`config.mk`:
```
export PLATFORM = ihp-sg13g2
export DESIGN_NAME = c3_src_buf_loader
export DESIGN_NICKNAME = d
export VERILOG_FILES = /design/src/rtl/c3_src_buf_loader.sv
export SDC_FILE = /design/constraint.sdc
export NUM_CORES = 1
export LEC_CHECK = 0
export ABC_CLOCK_PERIOD_IN_PS = 3200
export BUFFER_PORTS_ARGS = -buffer_cell sg13g2_buf_2
export CORE_ASPECT_RATIO = 1.1
export CORE_MARGIN = 35
export CORE_UTILIZATION = 58
export CTS_CLUSTER_SIZE = 5
export DETAILED_ROUTE_END_ITERATION = 10
export PLACE_DENSITY = 0.92
export SYNTH_ARGS = -nofsm -noshare
export SYNTH_HDL_FRONTEND = slang
export SYNTH_SLANG_ARGS = --single-unit
```
`constraint.sdc`:
```
create_clock -name clk -period 3.2 [get_ports clk]
set_clock_uncertainty 0.15 [all_clocks]
set_input_delay 0.32 -clock clk [delete_from_list [all_inputs] [get_ports clk]]
set_output_delay 0.32 -clock clk [all_outputs]
set_load 0.02 [all_outputs]
```
`src/rtl/c3_src_buf_loader.sv`:
```
// c3_src_buf_loader: scatters the S2 stream into the C3 source map buffers and holds the bank full until released.
module c3_src_buf_loader #(
  parameter int MAP_NUM    = 6,
  parameter int MAP_SIZE   = 196,
  parameter int DATA_WIDTH = 16
) (
  input  logic                  clk,
  input  logic                  rst_n,
  input  logic                  start_i,
  input  logic                  abort_i,
  input  logic                  release_i,
  input  logic                  in_valid_i,
  input  logic [DATA_WIDTH-1:0] in_data_i,
  output logic                  in_ready_o,
  output logic [DATA_WIDTH-1:0] wr_data_o,
  output logic [31:0]           wr_addr_o,
  output logic                  we_o,
  output logic                  busy_o,
  output logic                  buf_full_o,
  output logic [15:0]           load_cnt_o
);
  typedef enum logic [1:0] {IDLE = 2'd0, LOAD = 2'd1, FULL = 2'd2} state_t;
  state_t                state_q, state_d;
  logic [7:0]            map_q, map_d, off_q, off_d;
  logic                  we_q, we_d;
  logic [DATA_WIDTH-1:0] data_q, data_d;
  logic [15:0]           addr_q, addr_d, cnt_q, cnt_d;
  logic                  acc, off_last, last;
  assign in_ready_o = (state_q == LOAD) && !abort_i;
  assign acc        = in_valid_i && in_ready_o;
  assign off_last   = off_q == 8'(MAP_SIZE - 1);
  assign last       = off_last && (map_q == 8'(MAP_NUM - 1));
  always_comb begin
    state_d = state_q;
    map_d   = map_q;
    off_d   = off_q;
    we_d    = 1'b0;
    data_d  = data_q;
    addr_d  = addr_q;
    cnt_d   = cnt_q;
    if (state_q == IDLE && start_i) begin
      state_d = LOAD;
      map_d   = 8'd0;
      off_d   = 8'd0;
      cnt_d   = 16'd0;
    end
    if (state_q == LOAD && abort_i) state_d = IDLE;
    if (acc) begin
      we_d   = 1'b1;
      data_d = in_data_i;
      addr_d = {map_q, off_q};
      cnt_d  = cnt_q + 16'd1;
      off_d  = off_last ? 8'd0 : off_q + 8'd1;
      map_d  = off_last ? (last ? 8'd0 : map_q + 8'd1) : map_q;
      if (last) state_d = FULL;
    end
    if (state_q == FULL && release_i) state_d = IDLE;
  end
  always_ff @(posedge clk) begin
    if (!rst_n) begin
      state_q <= IDLE;
      map_q   <= 8'd0;
      off_q   <= 8'd0;
      we_q    <= 1'b0;
      data_q  <= '0;
      addr_q  <= 16'd0;
      cnt_q   <= 16'd0;
    end else begin
      state_q <= state_d;
      map_q   <= map_d;
      off_q   <= off_d;
      we_q    <= we_d;
      data_q  <= data_d;
      addr_q  <= addr_d;
      cnt_q   <= cnt_d;
    end
  end
  assign wr_data_o  = data_q;
  assign wr_addr_o  = {16'h0000, addr_q};
  assign we_o       = we_q;
  assign busy_o     = state_q == LOAD;
  assign buf_full_o = state_q == FULL;
  assign load_cnt_o = cnt_q;
endmodule

```
`ihp-sg13g2_excerpts/config.mk`:
```
# Some lines of ihp-sg13g2/config.mk
# The design's config.mk overrides what is set with ?=.
export DONT_USE_CELLS += \
sg13g2_lgcp_1 \
sg13g2_sighold \
sg13g2_slgcp_1 \
sg13g2_dfrbp_2
export IO_PLACER_V ?= Metal2
export IO_PLACER_H ?= Metal3
export CORE_MARGIN ?= 17.5
export PLACE_DENSITY ?= 0.65
export MIN_ROUTING_LAYER    ?= Metal2
export MAX_ROUTING_LAYER    ?= Metal5
```
`ihp-sg13g2_excerpts/tech.lef`:
```
# Some lines of ihp-sg13g2/lef/sg13g2_tech.lef
LAYER Metal2
  TYPE ROUTING ;
  DIRECTION VERTICAL ;
  PITCH 0.48 ;
  WIDTH 0.20 ;
END Metal2
LAYER Metal3
  TYPE ROUTING ;
  DIRECTION HORIZONTAL ;
  PITCH 0.42 ;
  WIDTH 0.20 ;
END Metal3
LAYER Metal4
  TYPE ROUTING ;
  DIRECTION VERTICAL ;
  PITCH 0.48 ;
  WIDTH 0.20 ;
END Metal4
LAYER Metal5
  TYPE ROUTING ;
  DIRECTION HORIZONTAL ;
  PITCH 0.42 ;
  WIDTH 0.20 ;
END Metal5
# Some lines of ihp-sg13g2/lef/sg13g2_stdcell.lef
SITE CoreSite
  CLASS CORE ;
  SIZE 0.48 BY 3.78 ;
END CoreSite
```
`ihp-sg13g2_excerpts/setRC.tcl`:
```
# Some lines of ihp-sg13g2/setRC.tcl
# kohm/um and pF/um, for estimates until the routed wires are extracted.
set_layer_rc -layer Metal2 -resistance 2.53519E-03 -capacitance 1.69121E-04
set_layer_rc -layer Metal3 -resistance 1.54329E-03 -capacitance 1.82832E-04
set_layer_rc -layer Metal4 -resistance 6.31424E-04 -capacitance 1.66454E-04
set_layer_rc -layer Metal5 -resistance 6.84051E-04 -capacitance 8.57431E-05
set_wire_rc -signal -resistance 2.07259E-03 -capacitance 1.73072E-04
set_wire_rc -clock -resistance 2.48603E-03 -capacitance 1.44812E-04
```
`ihp-sg13g2_excerpts/cells.lib`:
```
/* Excerpt of the cell library that the flow read, with its values unchanged. Cells: for some kinds
   of gate, the type with the most instances after synthesis of run 1. It also covers part of the
   worst setup path after synthesis of run 1. Delay tables are given for some arcs of that path.
   Where several tables fit an arc's edges, the slowest sets its delay; tables that set no delay on
   this path are left out. Other cells, attributes and tables are omitted. */
/* ihp-sg13g2/lib/sg13g2_stdcell_typ_1p20V_25C.lib */
library (sg13g2_stdcell_typ_1p20V_25C) {
  delay_model : table_lookup;
  capacitive_load_unit (1,pf);
  leakage_power_unit : "1pW";
  time_unit : "1ns";
  voltage_unit : "1V";
  nom_temperature : 25;
  nom_voltage : 1.2;
  operating_conditions (sg13g2_stdcell_typ_1p20V_25C) {
    process : 1;
    temperature : 25;
    voltage : 1.2;
  }
  lu_table_template (TIMING_DELAY_7x7ds1) {
    variable_1 : input_net_transition;
    variable_2 : total_output_net_capacitance;
  }
  cell (sg13g2_a21o_1) {
    area : 12.7008;
    pin (X) {
      direction : "output";
      function : "((A1*A2)+B1)";
      timing () {
        related_pin : "A2";
        timing_sense : positive_unate;
        timing_type : combinational;
        when : "!B1";
        cell_fall (TIMING_DELAY_7x7ds1) {
          index_1 ("0.0186, 0.0966, 0.174, 0.3294, 0.6408, 1.263, 2.5074");
          index_2 ("0.001, 0.0234, 0.039, 0.0648, 0.108, 0.18, 0.3");
          values ( \
            "0.100553, 0.165033, 0.201213, 0.259171, 0.355489, 0.515701, 0.782203", \
            "0.131804, 0.196942, 0.23306, 0.291116, 0.387456, 0.548023, 0.814058", \
            "0.153553, 0.220067, 0.256482, 0.31468, 0.411171, 0.57123, 0.837844", \
            "0.18601, 0.25557, 0.292401, 0.350942, 0.447564, 0.607951, 0.87445", \
            "0.229472, 0.306266, 0.343796, 0.40263, 0.499519, 0.660145, 0.926723", \
            "0.282862, 0.371853, 0.412092, 0.472445, 0.56862, 0.728643, 0.996356", \
            "0.351107, 0.459021, 0.503041, 0.567354, 0.664991, 0.826321, 1.09324" \
          );
        }
      }
    }
    pin (A1) {
      direction : "input";
      capacitance : 0.00271758;
    }
    pin (A2) {
      direction : "input";
      capacitance : 0.00280734;
    }
    pin (B1) {
      direction : "input";
      capacitance : 0.00263163;
    }
  }
  cell (sg13g2_a21oi_1) {
    area : 9.072;
    cell_leakage_power : 114.477;
    pin (Y) {
      direction : "output";
      function : "!((A1*A2)+B1)";
    }
    pin (A1) {
      direction : "input";
      capacitance : 0.00301392;
    }
    pin (A2) {
      direction : "input";
      capacitance : 0.00304949;
    }
    pin (B1) {
      direction : "input";
      capacitance : 0.00287829;
    }
  }
  cell (sg13g2_and4_1) {
    area : 14.5152;
    pin (X) {
      direction : "output";
      function : "(A*B*C*D)";
      timing () {
        related_pin : "C";
        timing_sense : positive_unate;
        timing_type : combinational;
        cell_rise (TIMING_DELAY_7x7ds1) {
          index_1 ("0.0186, 0.0966, 0.174, 0.3294, 0.6408, 1.263, 2.5074");
          index_2 ("0.001, 0.0234, 0.039, 0.0648, 0.108, 0.18, 0.3");
          values ( \
            "0.135677, 0.218892, 0.264012, 0.336482, 0.456441, 0.65585, 0.988265", \
            "0.163985, 0.247489, 0.292928, 0.36531, 0.48539, 0.684994, 1.01794", \
            "0.185561, 0.270213, 0.315775, 0.388469, 0.508559, 0.708161, 1.04128", \
            "0.219531, 0.307341, 0.353256, 0.42628, 0.546785, 0.74646, 1.07889", \
            "0.270197, 0.363509, 0.410133, 0.483019, 0.603446, 0.803371, 1.13614", \
            "0.337828, 0.445484, 0.495133, 0.56716, 0.688023, 0.887675, 1.21953", \
            "0.431613, 0.562597, 0.6174, 0.694354, 0.817206, 1.01706, 1.35046" \
          );
        }
      }
    }
    pin (A) {
      direction : "input";
      capacitance : 0.00236977;
    }
    pin (B) {
      direction : "input";
      capacitance : 0.00249579;
    }
    pin (C) {
      direction : "input";
      capacitance : 0.00249119;
    }
    pin (D) {
      direction : "input";
      capacitance : 0.00249915;
    }
  }
  cell (sg13g2_buf_8) {
    area : 23.5872;
    pin (X) {
      direction : "output";
      function : "A";
      timing () {
        related_pin : "A";
        timing_sense : positive_unate;
        timing_type : combinational;
        cell_rise (TIMING_DELAY_7x7ds1) {
          index_1 ("0.0186, 0.0966, 0.174, 0.3294, 0.6408, 1.263, 2.5074");
          index_2 ("0.001, 0.1872, 0.312, 0.5184, 0.864, 1.44, 2.4");
          values ( \
            "0.0558704, 0.128711, 0.172578, 0.244419, 0.365035, 0.565099, 0.898737", \
            "0.0936785, 0.167695, 0.211413, 0.283443, 0.403843, 0.604508, 0.938082", \
            "0.118276, 0.194256, 0.23788, 0.309986, 0.430223, 0.630608, 0.964049", \
            "0.153844, 0.234287, 0.277558, 0.348997, 0.468887, 0.668695, 1.00243", \
            "0.202884, 0.292883, 0.335451, 0.406911, 0.526009, 0.725633, 1.05896", \
            "0.269509, 0.377137, 0.419155, 0.489546, 0.608051, 0.806617, 1.13888", \
            "0.359444, 0.487487, 0.536873, 0.606497, 0.725066, 0.923544, 1.25452" \
          );
        }
      }
    }
    pin (A) {
      direction : "input";
      capacitance : 0.00856578;
    }
  }
  cell (sg13g2_dfrbpq_1) {
    area : 48.9888;
    cell_leakage_power : 510.516;
    pin (Q) {
      direction : "output";
      function : "IQ";
    }
    pin (CLK) {
      direction : "input";
      capacitance : 0.00276968;
    }
    pin (D) {
      direction : "input";
      capacitance : 0.00141962;
    }
    pin (RESET_B) {
      direction : "input";
      capacitance : 0.00508666;
    }
    ff (IQ,IQN) {
      clear : "RESET_B'";
      clocked_on : "CLK";
      next_state : "D";
    }
  }
  cell (sg13g2_nand2_1) {
    area : 7.2576;
    cell_leakage_power : 81.2456;
    pin (Y) {
      direction : "output";
      function : "!(A*B)";
    }
    pin (A) {
      direction : "input";
      capacitance : 0.00288593;
    }
    pin (B) {
      direction : "input";
      capacitance : 0.00297812;
    }
  }
}
```
# Cells and area after synthesis of run 1, for the excerpt's cell types
[synth_cell_usage] lib_cell="nand2_1" count=81 area_um2=587.9
[synth_cell_usage] lib_cell="dfrbpq_1" count=67 area_um2=3282.2
[synth_cell_usage] lib_cell="a21oi_1" count=54 area_um2=489.9
[synth_cell_usage] lib_cell="a21o_1" count=7 area_um2=88.9
[synth_cell_usage] lib_cell="and4_1" count=5 area_um2=72.6
[synth_cell_usage] lib_cell="buf_8" count=2 area_um2=47.2
[synth_cell_usage] lib_cell="other types (26)" count=167 area_um2=1518.5
[synth_cell_usage] lib_cell="total" count=383 area_um2=6087.1

# Slew, load and delay along the worst setup path after synthesis of run 1
# Ideal clock, no wire load.
[synth_path_start] path_kind="reg-to-reg" launch_clk_at_ns=0.0000
[synth_path_arcs] lib_cell="dfrbpq_1" arc="CLK -> Q" edge_in_out="rise -> rise" in_slew_ns=0.0000 load_pF=0.0344 arc_delay_ns=0.2429 t_out_ns=0.2429
[synth_path_arcs] lib_cell="and4_1" arc="C -> X" edge_in_out="rise -> rise" in_slew_ns=0.1470 load_pF=0.0087 arc_delay_ns=0.2070 t_out_ns=0.4500
[synth_path_arcs] lib_cell="buf_8" arc="A -> X" edge_in_out="rise -> rise" in_slew_ns=0.0628 load_pF=0.0179 arc_delay_ns=0.0840 t_out_ns=0.5339
[synth_path_arcs] lib_cell="and4_1" arc="C -> X" edge_in_out="rise -> rise" in_slew_ns=0.0246 load_pF=0.0087 arc_delay_ns=0.1665 t_out_ns=0.7004
[synth_path_arcs] lib_cell="buf_8" arc="A -> X" edge_in_out="rise -> rise" in_slew_ns=0.0631 load_pF=0.0277 arc_delay_ns=0.0880 t_out_ns=0.7884
[synth_path_arcs] lib_cell="nand4_1" arc="D -> Y" edge_in_out="rise -> fall" in_slew_ns=0.0292 load_pF=0.0056 arc_delay_ns=0.1230 t_out_ns=0.9114
[synth_path_arcs] lib_cell="a21o_1" arc="A2 -> X" edge_in_out="fall -> fall" in_slew_ns=0.1203 load_pF=0.0028 arc_delay_ns=0.1436 t_out_ns=1.0550
[synth_path_arcs] lib_cell="a21o_1" arc="A2 -> X" edge_in_out="fall -> fall" in_slew_ns=0.0280 load_pF=0.0014 arc_delay_ns=0.1055 t_out_ns=1.1606
[synth_path_end] arrival_ns=1.1606 required_time_ns=2.9311 slack_ns=1.7705

==> impl_metrics.yaml, run 1 <==
final_layout:
  drive_gt1_frac: 0.1670
  synthToLayoutAreaGrowth_pct: 27.96
  seqCellArea_sq_mm: 0.003282
  final_common_cell: "nand2_1"
  num-nets-final: 574
  design_area_sq_mm: 0.007789
  final_cells: 563
  multi_input_area_sq_mm: 0.002419
  n_antenna_cell: 0
  mostFrequentLayoutCells: "81 x nand2_1, 73 x buf_2, 67 x dfrbpq_1, 67 x tiehi, 54 x a21oi_1"
  nFillCells: 420
setup_path:
  cpMostUsedCell: "buf_1"
  critPathBufInv: 3
  path_cells: "nor2b_2 -> and2_1 -> buf_1 -> buf_1 -> buf_1 -> nand2_1 -> a21oi_1"
  cp_top_family: "buffers and inverters"
  worst_ep_required_time_ns: 3.25
  critPathSlowestCell: "dfrbpq_1"
  crit_fanout: 8
  cp_slowest_stage_delay_ns: 0.26
  critPathCaptureType: "flop"
  ff2ff_setup_slack_ns: 1.47
  crit_arrival_ns: 1.78
  critPathKind: "flop to flop"
  start_kind: "flop"
power:
  p_int_uw: 1557
  pwr-share-comb: 0.047
  leakagePower_uw: 0.1785
  finalPower_uw: 1854
  ir_worst_vdd_uv: 3279
  p_per_area_mw_per_mm2: 238.0
  clkPwrFrac: 0.335
  p_sw_frac: 0.1599
  p_seq_frac: 0.617
  p_sw_uw: 296.5
grt:
  grt_pass1_vias: 2974
  grt_pass1_wl_um: 20720
  grt_overflow_total: 0
  grt_max_degree: 17
  antenna_found_initial: 0
  track_usage: 0.06214
logic_synthesis:
  synth_cell_type_count: 32
  ys_ff_latch: 67
  syn_avg_cell_area_sq_um: 15.89
  synthCells: 383
  ys_warn_count: 1
  ys_seq_area_frac: 0.5392
  synth_area_sq_mm: 0.006087
floorplan:
  core_sq_mm: 0.009945
  taps: 0
  io_pins: 90
  num_rows: 27
  die_w_um: 167.7
  die_h_um: 177.4
  initial_core_util: 0.6121
  die_area_sq_mm: 0.02975
sta:
  fin_crit_sh: 0.5411
  max_slew.worst_pin.slew_ns: 0.3959
  fin_tns_setup_ns: 0
  finalHoldViolCount: 0
  fmax_mhz: 577.5
  slew_headroom: 0.8421
  drv_fanout: 1
  slew_violations: 0
  rsz0062_at_grt: "false"
  setup_viol: 0
  post-route-min-period_ns: 1.731
  setup_ws_ns: 1.469
clock_network:
  root_buffer: "buf_4"
  cts_buffer_depth: 2
  numCtsBuffers: 17
  clock-sinks: 67
  post_cts_resized: 0
  htreeDepth: 4
  clock_latency_ns: 0.33
  clk_pin_slew_worst_paths_ns: 0.03
  cts_tree: "built"
route:
  dr_total_vias: 3079
  drt_pre_antenna_iters: 4
  antenna_left: 0
  vias_per_cell: 5.469
  drt_iter0_markers: 156
  wl_um: 13770
  wl_per_cell_um: 24.46
  drc: 0
outcome:
  violations: "max-fanout violations"
  status: "complete, but fails checks"
placement:
  placedInstanceArea_sq_mm: 0.007196
  port_buffers: 73
  dpl.hpwl_um: 10900
  dp_worst_setup_slack_ns: 1.370
  gp_congestion: 0.5456
  dp_cells: 525
hold_path:
  min_path_type: "primary input to flop"
flow_run:
  max_cap_violations: 0
## repair_timing
item	in CTS	in global routing
hold buffers	7	1
setup buffers	0	0
endpoints found under the hold margin	7	1
## layer usage
layer,GRT usage,wire length (um),part of all wire,vias up
Metal4,0,636,0.046,5
Metal2,0.1584,7250,0.53,1359
Metal5,0,32,0.0023,-
Metal1,-,-,-,1610
Metal3,0.09692,5852,0.42,105
## power groups by stage
stage	logic (uW)	registers (uW)	clock network, uW
global placement	75.4	1160	0
global route	97.8	1140	667
floorplan	53.2	1160	0
CTS	83.4	1140	638
finish	88.0	1140	621
detailed placement	77.8	1160	0
## through the flow
step	hold WS, ns	utilization
detailed placement	0.1403	0.7236
floorplan	0.1423	-
global placement	0.1345	0.7236
finish	0.01895	0.7833
global route	0.005337	0.7833
CTS	0.0001842	0.7816
## logic make-up (layout without fill, tap and decap cells)
family / after synthesis / after routing / synth area share
xor+xnor: 4 / 4 / 0.009538
simple gates: 167 / 167 / 0.2343
flops: 67 / 67 / 0.5392
buf+inv: 45 / 144 / 0.06110
compound gates: 98 / 98 / 0.1535
other cells: 2 / 83 / 0.002385
## registers in the layout (all words and copies together) (netlist names)
name and count:
state_q 2, addr_q 16, load_cnt_o 16, off_q 8, wr_data_o 16, we_o 1, map_q 8
## worst reg2reg max path: cells and delay by family (launching register included)
| family | cells | stage delay, ns |
|---|---|---|
| buffers and inverters | 3 | 0.57 |
| and+or+nand+nor | 3 | 0.55 |
| DFF | 1 | 0.26 |
| AOI/OAI and AO/OA | 1 | 0.08 |
## cell usage after synthesis, drive strengths merged
library cell | instances | area [sq um]
nand2 | 81 | 587.9
dfrbpq | 67 | 3282
a21oi | 54 | 489.9
buf | 37 | 323.0
o21ai | 30 | 272.2
nor2 | 24 | 177.8
nand3 | 14 | 127.0
inv | 8 | 48.99
nor2b | 8 | 76.20
a21o | 7 | 88.91
a22oi | 5 | 54.24
and2 | 5 | 45.36
and4 | 5 | 72.58
nand2b | 5 | 45.36
nand4 | 5 | 54.43
nor3 | 5 | 45.36
nand3b | 4 | 50.80
nor4 | 4 | 54.43
or3 | 4 | 50.80
and3 | 3 | 38.10
xnor2 | 3 | 43.55
a221oi | 2 | 29.03
tiehi | 1 | 7.258
tielo | 1 | 7.258
xor2 | 1 | 14.52
## final timing paths
path                 start             to  cells after the start
max reg2reg     state_q[0]   wr_data_o[6]                      7
max             state_q[0]   wr_data_o[6]                      7
min          in_data_i[11]  wr_data_o[11]                      3
min reg2reg      addr_q[0]      addr_q[0]                      2
## final cells by class
cell class / count / area share
Inverter: 8 / 0.006289
Sequential cell: 67 / 0.4214
Tie cell: 83 / 0.07734
Clock inverter: 13 / 0.009085
Multi-Input combinational cell: 269 / 0.3105
Clock buffer: 17 / 0.05031
Timing Repair Buffer: 106 / 0.1251
Note: power is estimated with default switching activity, not from simulation.
==> inputs of run 2 (changes only) <==
==> config.mk (replaced) <==
export PLATFORM = ihp-sg13g2
export DESIGN_NAME = c3_src_buf_loader
export DESIGN_NICKNAME = d
export VERILOG_FILES = /design/src/rtl/c3_src_buf_loader.sv
export SDC_FILE = /design/constraint.sdc
export NUM_CORES = 1
export LEC_CHECK = 0
export ABC_CLOCK_PERIOD_IN_PS = 1650
export BUFFER_PORTS_ARGS = -buffer_cell sg13g2_buf_2
export CORE_ASPECT_RATIO = 1.1
export CORE_MARGIN = 35
export CORE_UTILIZATION = 54
export CTS_CLUSTER_SIZE = 5
export DETAILED_ROUTE_END_ITERATION = 10
export PLACE_DENSITY = 0.87
export SYNTH_ARGS = -nofsm -noshare
export SYNTH_HDL_FRONTEND = slang
export SYNTH_SLANG_ARGS = --single-unit
==> constraint.sdc (replaced) <==
create_clock -name clk -period 1.65 [get_ports clk]
set_clock_uncertainty 0.15 [all_clocks]
set_input_delay 0.165 -clock clk [delete_from_list [all_inputs] [get_ports clk]]
set_output_delay 0.165 -clock clk [all_outputs]
set_load 0.02 [all_outputs]
==> run 2 against run 1 <==
  * Highest routed layer is now Metal4
  * Sequential share of layout area decreased by 1.3 points
  * Worst hold slack gained 0.087 ns
  * Largest power group unchanged
  * Routed wire length increased by 3.4%
  * Design area up 3.1%
  * Register-to-register slack lost 1.3 ns
  * The flow still finishes with violations (max-fanout violations)
==> impl_metrics.yaml, run 2 (same netlist as run 1, synthesis figures left out) <==
final_layout:
  mostFrequentLayoutCells: "81 x nand2_1, 74 x buf_2, 67 x dfrbpq_1, 67 x tiehi, 54 x a21oi_1"
  final_common_cell: "nand2_1"
  n_antenna_cell: 0
  drive_gt1_frac: 0.1655
  synthToLayoutAreaGrowth_pct: 31.92
  num-nets-final: 591
sta:
  slew_headroom: 0.8434
  slew_violations: 0
  setup_ws_ns: 0.1562
  drv_fanout: 1
  fmax_mhz: 669.4
  setup_viol: 0
  fin_crit_sh: 0.9054
  post-route-min-period_ns: 1.494
  rsz0062_at_grt: "false"
  fin_tns_setup_ns: 0
  max_slew.worst_pin.slew_ns: 0.3926
  finalHoldViolCount: 0
route:
  vias_per_cell: 5.388
  drt_iter0_markers: 192
  drt_pre_antenna_iters: 4
  drc: 0
  wl_metal2_um: 7831
  antenna_left: 0
  wl_um: 14240
  dr_total_vias: 3125
  wl_per_cell_um: 24.56
  dr_wl_metal3_um: 5956
  dr_wl_metal4_um: 454
clock_network:
  post_cts_resized: 0
  clock_latency_ns: 0.33
  cts_tree: "built"
  cts_buffer_depth: 2
  htreeDepth: 4
  cts_setup_buffers: 0
  cts_hold_buf: 20
  clock-sinks: 67
  root_buffer: "buf_4"
  numCtsBuffers: 17
  clk_pin_slew_worst_paths_ns: 0.03
setup_path:
  start_kind: "flop"
  worst_ep_required_time_ns: 1.70
  critPathCaptureType: "flop"
  critPathKind: "flop to flop"
  crit_fanout: 8
  crit_arrival_ns: 1.55
placement:
  port_buffers: 73
  dp_worst_setup_slack_ns: 0.1960
  dpl.hpwl_um: 10960
  gp_congestion: 0.5519
outcome:
  violations: "max-fanout violations"
  status: "complete, but fails checks"
grt:
  grt_max_degree: 17
  grt_pass1_wl_um: 21890
  antenna_found_initial: 0
  grt_pass1_vias: 3198
  grt_overflow_total: 0
  track_usage: 0.06261
hold_path:
  min_path_type: "primary input to flop"
floorplan:
  taps: 0
  io_pins: 90
  die_w_um: 171.2
  initial_core_util: 0.5706
  die_area_sq_mm: 0.03105
  core_sq_mm: 0.01067
  die_h_um: 181.4
  num_rows: 28
power:
  ir_worst_vdd_uv: 5019
  p_per_area_mw_per_mm2: 451.9
  leakagePower_uw: 0.2130
flow_run:
  max_cap_violations: 0
run 2: cell count changes in the layout (fill, tap and decap cells not counted):
cell           change
dlygate4sd3_1     +12
buf_1              +3
buf_2              +1
buf_4              +1
run 2: metal layers:
| metal | vias up | track usage | share of wire |
|---|---|---|---|
| Metal3 | 95 | 0.09479 | 0.42 |
| Metal1 | 1648 | - | - |
| Metal4 | 0 | 0 | 0.032 |
| Metal5 | - | 0 | 0 |
| Metal2 | 1382 | 0.1619 | 0.55 |
run 2: worst paths after layout:
check	slack, ns	start	endpoint	cells past startpoint
worst max-delay path	0.16	state_q[0]	off_q[7]	6
worst min-delay path	0.11	in_valid_i	map_q[7]	5
worst max register to register	0.16	state_q[0]	off_q[7]	6
worst min register to register	0.15	wr_data_o[13]	wr_data_o[13]	2
run 2: final cells by class:
cell class                 instances  area [sq um]
sequential                        67          3282
fill                             465          2638
multi-input combinational        269          2419
timing repair buffer             123          1216
tie                               83         602.4
clock buffer                      17         391.9
clock inverter                    13         70.76
inverter                           8         48.99
run 2: metrics by stage:
stage	std cells	utilization	hold slack (ns)	power (uW)	instance area (sq um)
after floorplan	464	-	0.1208	2350	6675
after global placement	530	0.6787	0.1352	2391	7241
after detailed placement	530	0.6787	0.1415	2396	7241
after CTS	580	0.7527	0.08419	3643	8031
after global routing	580	0.7527	0.1002	3749	8031
final	580	0.7527	0.1064	3629	8031
run 2: critical path, cell delays in order (launching register included):
cell and delay, ns:
dfrbpq_1 0.24, nor2b_2 0.22, and2_1 0.21, buf_4 0.16, buf_1 0.14, nand3b_1 0.14, a21oi_1 0.10
run 2: report_power, final:
part           switching, uW  internal (uW)
combinational            120           71.8
clock                    464            753
sequential              6.53           2210
==> inputs of run 3 (changes only) <==
--- a/config.mk
+++ b/config.mk
@@ -9,10 +9,11 @@
 export BUFFER_PORTS_ARGS = -buffer_cell sg13g2_buf_2
 export CORE_ASPECT_RATIO = 1.1
 export CORE_MARGIN = 35
-export CORE_UTILIZATION = 54
+export CORE_UTILIZATION = 55
+export CTS_BUF_LIST = sg13g2_buf_4 sg13g2_buf_8
 export CTS_CLUSTER_SIZE = 5
 export DETAILED_ROUTE_END_ITERATION = 10
-export PLACE_DENSITY = 0.87
+export PLACE_DENSITY = 0.88
 export SYNTH_ARGS = -nofsm -noshare
 export SYNTH_HDL_FRONTEND = slang
 export SYNTH_SLANG_ARGS = --single-unit
==> run 3 against run 2 <==
  * The flow still finishes with violations (max-fanout violations)
  * Clock-buffer cell count unchanged
  * Cell count unchanged
  * Worst hold slack better by 0.043 ns
  * Design area about the same
  * Die area down 1.1%
  * Sequential power about the same
  * Combinational power about the same
  * Core utilization up 0.66 points
  * Non-clock buffer count unchanged
  * Critical endpoint is now map_q[3]
  * Largest cell class unchanged
  * Highest routed layer is now Metal5
==> impl_metrics.yaml, run 3 (same netlist as run 1, synthesis figures left out) <==
power:
  p_per_area_mw_per_mm2: 452.7
  pwr-share-comb: 0.053
  clkPwrFrac: 0.336
  p_sw_frac: 0.1640
  leakagePower_uw: 0.2084
  p_seq_frac: 0.611
  p_sw_uw: 595.6
  p_int_uw: 3037
  ir_worst_vdd_uv: 8854
sta:
  slew_violations: 0
  post-route-min-period_ns: 1.552
  fin_tns_setup_ns: 0
  fin_crit_sh: 0.9408
  slew_headroom: 0.8509
  max_slew.worst_pin.slew_ns: 0.3739
  fmax_mhz: 644.2
  setup_viol: 0
  drv_fanout: 1
  rsz0062_at_grt: "false"
  finalHoldViolCount: 0
hold_path:
  holdPathEnd: "wr_data_o[4]"
  hp-start: "wr_data_o[4]"
  min_path_type: "flop to flop"
  hold-path-cell-count: 2
setup_path:
  critPathKind: "primary input to flop"
  critPathSlowestCell: "dlygate4sd3_1"
  ff2ff_setup_slack_ns: 0.13
  cp_slowest_stage_delay_ns: 0.38
  start_kind: "primary input"
  crit_arrival_ns: 1.60
  rr_endpoint: "map_q[3]"
  reg2reg_depth: 6
  r2r_start: "state_q[0]"
  crit_fanout: 8
  cp_top_family: "buffers and inverters"
  critPathBufInv: 3
  worst_ep_required_time_ns: 1.69
  path_cells: "dlygate4sd3_1 -> buf_2 -> nor2b_1 -> nand2_1 -> o21ai_1 -> buf_1 -> or3_1 -> a21oi_1"
  critPathCaptureType: "flop"
clock_network:
  numCtsBuffers: 17
  htreeDepth: 4
  post_cts_resized: 0
  clock_latency_ns: 0.33
  cts_hold_buf: 20
  clock-sinks: 67
  cts_setup_buffers: 0
  clk_pin_slew_worst_paths_ns: 0.03
  cts_buffer_depth: 2
  cts_tree: "built"
  root_buffer: "buf_4"
grt:
  track_usage: 0.06234
  grt_max_degree: 17
  antenna_found_initial: 0
  grt_overflow_total: 0
  grt_pass1_vias: 3116
  grt_pass1_wl_um: 21620
route:
  dr_total_vias: 3174
  vias_per_cell: 5.472
  drt_iter0_markers: 197
  drc: 0
  wl_um: 14320
  antenna_left: 0
  wl_per_cell_um: 24.68
  drt_pre_antenna_iters: 4
final_layout:
  multi_input_area_sq_mm: 0.002419
  num-nets-final: 591
  nFillCells: 456
  mostFrequentLayoutCells: "81 x nand2_1, 74 x buf_2, 67 x dfrbpq_1, 67 x tiehi, 54 x a21oi_1"
  final_common_cell: "nand2_1"
  seqCellArea_sq_mm: 0.003282
  synthToLayoutAreaGrowth_pct: 31.80
  n_antenna_cell: 0
  drive_gt1_frac: 0.1638
  final_cells: 580
floorplan:
  core_sq_mm: 0.01057
  die_area_sq_mm: 0.03071
  taps: 0
  io_pins: 90
  die_h_um: 180.3
  num_rows: 28
  die_w_um: 170.3
  initial_core_util: 0.5761
placement:
  gp_congestion: 0.5403
  dp_cells: 530
  port_buffers: 73
  dpl.hpwl_um: 10990
flow_run:
  max_cap_violations: 0
outcome:
  violations: "max-fanout violations"
  status: "complete, but fails checks"
[run 3: cell types whose count changed in the layout (fill, tap and decap cells not counted)]
cell   previous run  this run
buf_1            28        29
buf_4             2         1
[run 3: final cells by class]
| type | count | share of cell area |
|---|---|---|
| flip-flops and latches | 67 | 0.4091 |
| inverters | 8 | 0.006106 |
| clock inverters | 13 | 0.008820 |
| multi-input cells | 269 | 0.3014 |
| tie cells | 83 | 0.07508 |
| clock buffers | 17 | 0.04885 |
| repair buffers | 123 | 0.1506 |
[run 3: per-stage QoR]
stage | cell area (sq um) | utilization | total power, uW | hold WS, ns | setup slack, ns
finish | 8023 | 0.7593 | 3633 | 0.1496 | 0.09760
global route | 8023 | 0.7593 | 3739 | 0.1322 | 0.004499
CTS | 8023 | 0.7593 | 3643 | 0.1125 | 0.1360
detailed placement | 7234 | 0.6846 | 2396 | 0.1409 | 0.1479
global placement | 7234 | 0.6846 | 2391 | 0.1347 | 0.2165
floorplan | 6675 | - | 2350 | 0.1208 | 0.2205
[run 3: worst max path at each step]
| stage | to | slack (ns) | from | cells after the start |
|---|---|---|---|---|
| after floorplan | load_cnt_o[12] | 0.22 | load_cnt_o[2] | 7 |
| after CTS | map_q[3] | 0.14 | off_q[0] | 6 |
| after global placement | map_q[3] | 0.22 | off_q[0] | 6 |
| after detailed placement | map_q[3] | 0.15 | off_q[0] | 6 |
| final | map_q[3] | 0.1 | abort_i | 8 |
| after global routing | map_q[3] | 0.004 | off_q[5] | 6 |
[run 3: tightest hold or removal path, delay by kind of cell, from the launching register on]
| family | cells | cell delay [ns] |
|---|---|---|
| and+or+nand+nor | 1 | 0.03 |
| DFF | 1 | 0.18 |
| AOI/OAI and AO/OA | 1 | 0.05 |
[run 3: power by group through the flow]
stage	clock, uW	combinational (uW)	sequential (uW)
after floorplan	0	103	2250
after global placement	0	150	2240
after detailed placement	0	154	2240
after CTS	1240	184	2220
after global routing	1310	212	2220
final	1220	193	2220
[run 3: per-layer routing]
layer,GRT usage,routed length [um],vias to the layer above,part of all wire
Metal4,0,671,3,0.047
Metal1,-,-,1648,-
Metal2,0.1592,7524,1403,0.53
Metal5,0,18,-,0.0013
Metal3,0.09606,6103,120,0.43
